## src/rtl/fb_write_sched.sv

```systemverilog
// Frame-buffer write scheduler: arbitrates two pixel writers onto the matrix write port
// and sequences the double-buffer swap. Define FB_SCHED_CLEAR_EN to clear the new back buffer on swap.
module fb_write_sched #(
  parameter int          FIXED_PRIO  = 0,
  parameter logic [11:0] CLEAR_VALUE = 12'h000
) (
  input  logic        clk,
  input  logic        rst,
  input  logic        p0_valid,
  output logic        p0_ready,
  input  logic [12:0] p0_addr,
  input  logic [11:0] p0_data,
  input  logic        p1_valid,
  output logic        p1_ready,
  input  logic [12:0] p1_addr,
  input  logic [11:0] p1_data,
  input  logic        swap_req,
  output logic        swap_ack,
  output logic        busy,
  output logic        wr,
  output logic [13:0] wr_addr,
  output logic [11:0] wr_data,
  output logic        buffer_select,
  input  logic        buffer_current
);

  localparam logic [2:0] S_ARB   = 3'd0;
  localparam logic [2:0] S_SWAP  = 3'd1;
  localparam logic [2:0] S_WAIT  = 3'd2;
  localparam logic [2:0] S_ACK   = 3'd4;
`ifdef FB_SCHED_CLEAR_EN
  localparam logic [2:0] S_CLEAR = 3'd3;
  logic [12:0] r_clr_cnt;
`endif

  logic [2:0] r_state;
  logic       r_prio1;   // p1 wins a tie next (p0 was served last)
  logic       w_arb;
  logic       w_g1;

  // A pending swap blocks all grants so the buffer bit cannot change under a write.
  assign w_arb = (r_state == S_ARB) && !swap_req;

  always_comb begin
    w_g1 = !p0_valid;
    if (FIXED_PRIO == 0) w_g1 = r_prio1 || !p0_valid;
  end

  assign p1_ready = w_arb && p1_valid && w_g1;
  assign p0_ready = w_arb && p0_valid && !p1_ready;
  assign busy     = (r_state != S_ARB);
  assign swap_ack = (r_state == S_ACK);

  always_ff @(posedge clk) begin
    if (rst) begin
      r_state       <= S_ARB;
      r_prio1       <= 1'b0;
      wr            <= 1'b0;
      wr_addr       <= '0;
      wr_data       <= '0;
      buffer_select <= 1'b0;
`ifdef FB_SCHED_CLEAR_EN
      r_clr_cnt     <= '0;
`endif
    end else begin
      wr <= 1'b0;
      if (p0_ready) begin
        wr      <= 1'b1;
        wr_addr <= {~buffer_select, p0_addr};
        wr_data <= p0_data;
        r_prio1 <= 1'b1;
      end else if (p1_ready) begin
        wr      <= 1'b1;
        wr_addr <= {~buffer_select, p1_addr};
        wr_data <= p1_data;
        r_prio1 <= 1'b0;
      end

      case (r_state)
        S_ARB:  if (swap_req) r_state <= S_SWAP;
        S_SWAP: begin
          buffer_select <= ~buffer_select;
          r_state       <= S_WAIT;
        end
        // Old front buffer is only safe once the driver has adopted the new one.
        S_WAIT: if (buffer_current == buffer_select) begin
`ifdef FB_SCHED_CLEAR_EN
          r_clr_cnt <= '0;
          r_state   <= S_CLEAR;
`else
          r_state   <= S_ACK;
`endif
        end
`ifdef FB_SCHED_CLEAR_EN
        S_CLEAR: begin
          wr        <= 1'b1;
          wr_addr   <= {~buffer_select, r_clr_cnt};
          wr_data   <= CLEAR_VALUE;
          r_clr_cnt <= r_clr_cnt + 13'd1;
          if (r_clr_cnt == 13'h1FFF) r_state <= S_ACK;
        end
`endif
        S_ACK:   r_state <= S_ARB;
        default: r_state <= S_ARB;
      endcase
    end
  end

endmodule

```

## config.mk

```make
export PLATFORM = ihp-sg13g2
export DESIGN_NAME = fb_write_sched
export DESIGN_NICKNAME = d
export VERILOG_FILES = /design/src/rtl/fb_write_sched.sv
export SDC_FILE = /design/constraint.sdc
export NUM_CORES = 1
export LEC_CHECK = 0
export BUFFER_PORTS_ARGS = -buffer_cell sg13g2_buf_2
export CORE_MARGIN = 22
export CORE_UTILIZATION = 50
export CTS_BUF_LIST = sg13g2_buf_4
export DETAILED_ROUTE_END_ITERATION = 16
export PLACE_DENSITY = 0.86
export SLEW_MARGIN = 10
export SYNTH_ARGS = -nofsm -noshare
export SYNTH_HDL_FRONTEND = slang
export SYNTH_SLANG_ARGS = --single-unit
```

## constraint.sdc

```tcl
create_clock -name clk -period 3.4 [get_ports clk]
set_input_delay 1.02 -clock clk [delete_from_list [all_inputs] [get_ports clk]]
set_output_delay 1.02 -clock clk [all_outputs]
set_load 0.05 [all_outputs]
```

==> results.cfg, run 1 <==
[sta]
relSlewSlack_pct = 86.7
max_clock_freq_mhz = 364
worst_slew_pin_slew_ps = 333
period_minus_slack_ps = 2750
hold_slack_ps = 296
tns_ps = 0
hold_viol = 0
slew_viol_final = 0
skew_ps = 3.12
rsz0062_at_grt = false
setup_viol = 0
drv_fanout = 0
period_share_pct = 80.8

[worst_setup_path]
critPathKind = input pin to output port
worstPathMaxFanout = 8
cp_cell_sequence = buf_2, nor4_2, nand3_1, inv_8, buf_2
cp_top_family = simple AND/OR/NAND/NOR gates
cp.depth = 5
cp_slowest_cell = nand3_1
cp.arrival_ps = 1730
worstReg2RegEnd = wr_data[6]
critPathLaunch = swap_req
regToRegSetupSlack_ps = 1740
cp.required_ps = 2380
endpoint = p0_ready
end_kind = output port
start_kind = input pin
worst-path-buf-inv = 3
r2r_start = r_state[0]
crit_path_frequent_cell = buf_2
max_stage_delay_ps = 270
reg2reg_depth = 8

[worst_hold_path]
hold_path_class = flip-flop to flip-flop

[synth]
synth-seq-area-share_pct = 53.9
ys.warnings.count = 1
synthCells = 175
synth.distinct_cells = 24
syn_area_um2 = 2910
synth_area_per_cell_um2 = 16.6
yosys_register_bits = 32

[placement]
routabilityCongestion = 0.539
hpwl_mm = 6.06
numPortBuffers = 87

[route]
drc = 0
ant_nets = 0
vias = 1580
routed_wl_mm = 7.21
avgRoutedWirePerCell_um = 23.6
drt-initial-drc-count = 128
via_per_inst = 5.18
dr.pass1.iters = 4

[layout]
area_growth_pct = 38.8
fill_cells = 268
mostFrequentLayoutCells = buf_2, dfrbpq_1, tiehi
register_area_um2 = 1570
post-route-util_pct = 74.1
diodes = 0
layout_commonest_cell = buf_2
fin_nets = 363
drive_gt1_share_pct = 32.1
multi_input_area_um2 = 1030

[die]
ios = 88
n_tap_cell = 0
rows = 19
start_util_pct = 53.4
die_w_um = 120
fp.dieH_um = 120
die_area_um2 = 14500
core_um2 = 5450

[grt]
overflow = 0
grt_max_degree = 9
grt_pass1_vias = 1632
grt_pass1_wl_mm = 10.7
gr-usage-all-layers_pct = 7.02
antenna_found_initial = 0

[run]
drv_cap = 0

[power]
ir_drop_mv = 2.19
p_leak_nw = 110
p_per_area_nw_per_um2 = 227

[cts]
hold_buffers = 0
clock_latency_ps = 210
ctsResizeCount = 0
clock_path_buffers = 2
root_buffer = buf_4
cts_tree = built
h-tree-depth = 3
cts_sinks = 32
clkTransAtPathRegs_ps = 30
postCtsSetupRepairBufs = 0
numCtsBuffers = 9

[run_status]
status = completed
-- logic make-up (layout without fill, tap and decap cells) --
family,count (synthesis),in the layout,share of synthesized area [%]
AOI/OAI and AO/OA,54,54,21.4
xor gates and xnor gates,2,2,0.999
buffers and inverters,40,139,10.2
DFF,32,32,53.9
other,1,32,0.250
and+or+nand+nor,46,46,13.2
-- where the power goes --
part / total (mW) / internal [mW] / switching (mW)
clock: 0.178 / 0.0965 / 0.0816
sequential: 0.562 / 0.551 / 0.0115
combinational: 0.176 / 0.0603 / 0.115
total: 0.916 / 0.707 / 0.208
-- synthesized netlist by cell type --
library cell   n  area, um^2
inv_1         24         131
buf_1         12        87.1
dfrbpq_1      32        1570
a21oi_1       28         254
o21ai_1        1        9.07
inv_8          1        18.1
nor4_1         2        21.8
a221oi_1      24         348
nor2_1         3        21.8
xnor2_1        1        14.5
nand2_1       27         196
buf_4          1        14.5
xor2_1         1        14.5
nor3_1         1        9.07
and3_1         1        12.7
nand2b_1       4        36.3
nand3_1        1        9.07
a22oi_1        1        10.8
nor2b_1        3        27.2
tiehi          1        7.26
and2_1         2        18.1
buf_8          2        47.2
nor4_2         1        21.8
or2_1          1        9.07
-- worst reg2reg max path: stages (launching register included) --
cell      delay, ps
dfrbpq_1        230
nor4_2          210
nand3_1         270
buf_1           190
buf_1           160
buf_1           160
buf_1           160
nand2_1          70
a221oi_1         70
-- state kept, by name (all words and copies together) (netlist names) --
name and flops:
wr_addr 14, wr_data 12, buffer_select 1, wr 1, r_prio1 1, r_state 3
-- metrics by stage --
| stage | worst slack, ps | area [um^2] | power (mW) | cells |
|---|---|---|---|---|
| floorplan | 907 | 3130 | 0.681 | 206 |
| global route | 573 | 4030 | 0.952 | 305 |
| detailed placement | 635 | 3900 | 0.743 | 296 |
| global placement | 696 | 3900 | 0.739 | 296 |
| CTS | 634 | 4030 | 0.923 | 305 |
| finish | 651 | 4030 | 0.916 | 305 |
-- layer usage --
layer	vias up	GRT usage (%)	share of wire, %	routed length, um
Metal5	-	0	0	0
Metal1	865	-	-	-
Metal4	0	0	2.6	186
Metal3	28	9.49	39	2790
Metal2	687	20.0	59	4230
-- layout make-up --
type / count / area share [%]
clock buffers: 9 / 3.24
inverters: 25 / 3.69
multi-input cells: 102 / 25.6
flip-flops and latches: 32 / 38.9
tie cells: 32 / 5.76
repair buffers: 105 / 22.8
-- how the worst min path moves through the flow --
| stage | endpoint | startpoint | slack (ps) | cells past startpoint |
|---|---|---|---|---|
| 2_1_floorplan | r_prio1 | r_prio1 | 290 | 2 |
| 3_3_place_gp | wr_addr[10] | wr_addr[10] | 280 | 2 |
| 3_5_place_dp | wr_addr[10] | wr_addr[10] | 290 | 2 |
| 4_1_cts | wr_addr[10] | wr_addr[10] | 300 | 2 |
| 5_1_grt | wr_addr[13] | wr_addr[13] | 320 | 2 |
| 6_report | wr_addr[10] | wr_addr[10] | 300 | 2 |
(Power assumes the default switching activity.)
==> run 2: changes to the inputs <==
--- a/config.mk
+++ b/config.mk
@@ -7,10 +7,10 @@
 export LEC_CHECK = 0
 export BUFFER_PORTS_ARGS = -buffer_cell sg13g2_buf_2
 export CORE_MARGIN = 22
-export CORE_UTILIZATION = 50
+export CORE_UTILIZATION = 44
 export CTS_BUF_LIST = sg13g2_buf_4
 export DETAILED_ROUTE_END_ITERATION = 16
-export PLACE_DENSITY = 0.86
+export PLACE_DENSITY = 0.8
 export SLEW_MARGIN = 10
 export SYNTH_ARGS = -nofsm -noshare
 export SYNTH_HDL_FRONTEND = slang
==> constraint.sdc (replaced) <==
create_clock -name clk -period 2.5 [get_ports clk]
set_input_delay 0.75 -clock clk [delete_from_list [all_inputs] [get_ports clk]]
set_output_delay 0.75 -clock clk [all_outputs]
set_load 0.05 [all_outputs]
==> results.cfg, run 2 (synthesized netlist as in run 1, its figures left out) <==
[run_status]
status = completed

[layout]
largest_reg_flops = 14
mostFrequentLayoutCells = buf_2, dfrbpq_1, tiehi
layout_commonest_cell = buf_2
fin_nets = 365
regMostFlops = wr_addr
diodes = 0
drive_gt1_share_pct = 31.9
area_growth_pct = 39.3
reg.largest.list = wr_addr x14, wr_data x12, r_state x3

[die]
ios = 88
start_util_pct = 45.1
rows = 21
die_w_um = 125
n_tap_cell = 0
core_um2 = 6440
die_area_um2 = 15700
fp.dieH_um = 125

[grt]
grt_pass1_vias = 1665
grt_max_degree = 9
gr-usage-all-layers_pct = 6.52
antenna_found_initial = 0
grt_pass1_wl_mm = 10.8
overflow = 0

[route]
avgRoutedWirePerCell_um = 23.6
vias = 1527
drt-initial-drc-count = 84
drc = 0
dr.pass1.iters = 4
routed_wl_mm = 7.25
ant_nets = 0
via_per_inst = 4.97

[cts]
cts_tree = built
clkTransAtPathRegs_ps = 30
numCtsBuffers = 9
ctsResizeCount = 0
hold_buffers = 0
cts_sinks = 32
h-tree-depth = 3
clock_path_buffers = 2
root_buffer = buf_4
postCtsSetupRepairBufs = 0
clock_latency_ps = 220

[sta]
drv_fanout = 0
period_share_pct = 87.6
slew_viol_final = 0
rsz0062_at_grt = false
relSlewSlack_pct = 89.1
period_minus_slack_ps = 2190
setup_viol = 0
tns_ps = 0
hold_viol = 0
worst_slew_pin_slew_ps = 273
skew_ps = 2.84
max_clock_freq_mhz = 457

[worst_setup_path]
cp_cell_sequence = buf_2, nor4_2, nand3_1, inv_8, buf_2
max_stage_delay_ps = 280
end_kind = output port
worst-path-buf-inv = 3
cp_top_family = simple AND/OR/NAND/NOR gates
cp_slowest_cell = nand3_1
worstPathMaxFanout = 6
start_kind = input pin
critPathKind = input pin to output port
cp.arrival_ps = 1440
cp.required_ps = 1750
crit_path_frequent_cell = buf_2

[power]
p_leak_nw = 168
pwr-share-seq_pct = 61.3
p_per_area_nw_per_um2 = 308
power_switching_mw = 0.285
ir_drop_mv = 2.44
p_total_mw = 1.25
comb_power_share_pct = 19.1
internal-power_mw = 0.962
clockPowerShare_pct = 19.6
p_sw_share_pct = 22.8

[placement]
hpwl_mm = 6.12
routabilityCongestion = 0.581
numPortBuffers = 87

[run]
drv_cap = 0

[worst_hold_path]
hold_path_class = flip-flop to flip-flop
run 2: changes by cell type in the layout (fill, tap and decap cells not counted):
cell   previous run  this run
buf_1            18        20
run 2: final timing paths:
| check | end | slack, ps | cells after the start | from |
|---|---|---|---|---|
| max | p0_ready | 310 | 5 | swap_req |
| min | wr_addr[8] | 300 | 2 | wr_addr[8] |
| max reg2reg | wr_data[3] | 960 | 7 | r_state[0] |
| min reg2reg | wr_addr[8] | 300 | 2 | wr_addr[8] |
run 2: layout make-up:
class                   count  area (um^2)
fillers                   365         2390
flip-flops and latches     32         1570
multi-input cells         102         1030
repair buffers            107          934
tie cells                  32          232
inverters                  25          149
clock buffers               9          131
run 2: per-stage QoR:
step	cells	hold slack [ps]	setup slack, ps	util (%)	cell area, um^2
6_report	307	297	310	62.9	4050
5_1_grt	307	313	230	62.9	4050
4_1_cts	307	301	289	62.9	4050
3_5_place_dp	298	291	290	60.8	3920
3_3_place_gp	298	289	314	60.8	3920
2_1_floorplan	206	292	547	-	3130
run 2: routing by layer:
layer	GRT usage, %	share of wire [%]	wire length, um
Metal2	17.1	57	4120
Metal4	0	0.54	39
Metal5	0	0	0
Metal3	9.88	43	3090
run 2: power by group through the flow:
stage	Combinational (mW)	Sequential (mW)	Clock, mW
3_5_place_dp	0.240	0.772	0
2_1_floorplan	0.0897	0.836	0
4_1_cts	0.240	0.765	0.253
6_report	0.239	0.764	0.244
3_3_place_gp	0.236	0.770	0
5_1_grt	0.259	0.767	0.275
run 2: worst reg2reg max path: stages (launching register included):
cell      delay (ps)
dfrbpq_1         220
nor4_2           200
nand3_1          280
inv_8             60
buf_1            170
buf_1            210
a21oi_1          110
a221oi_1         140
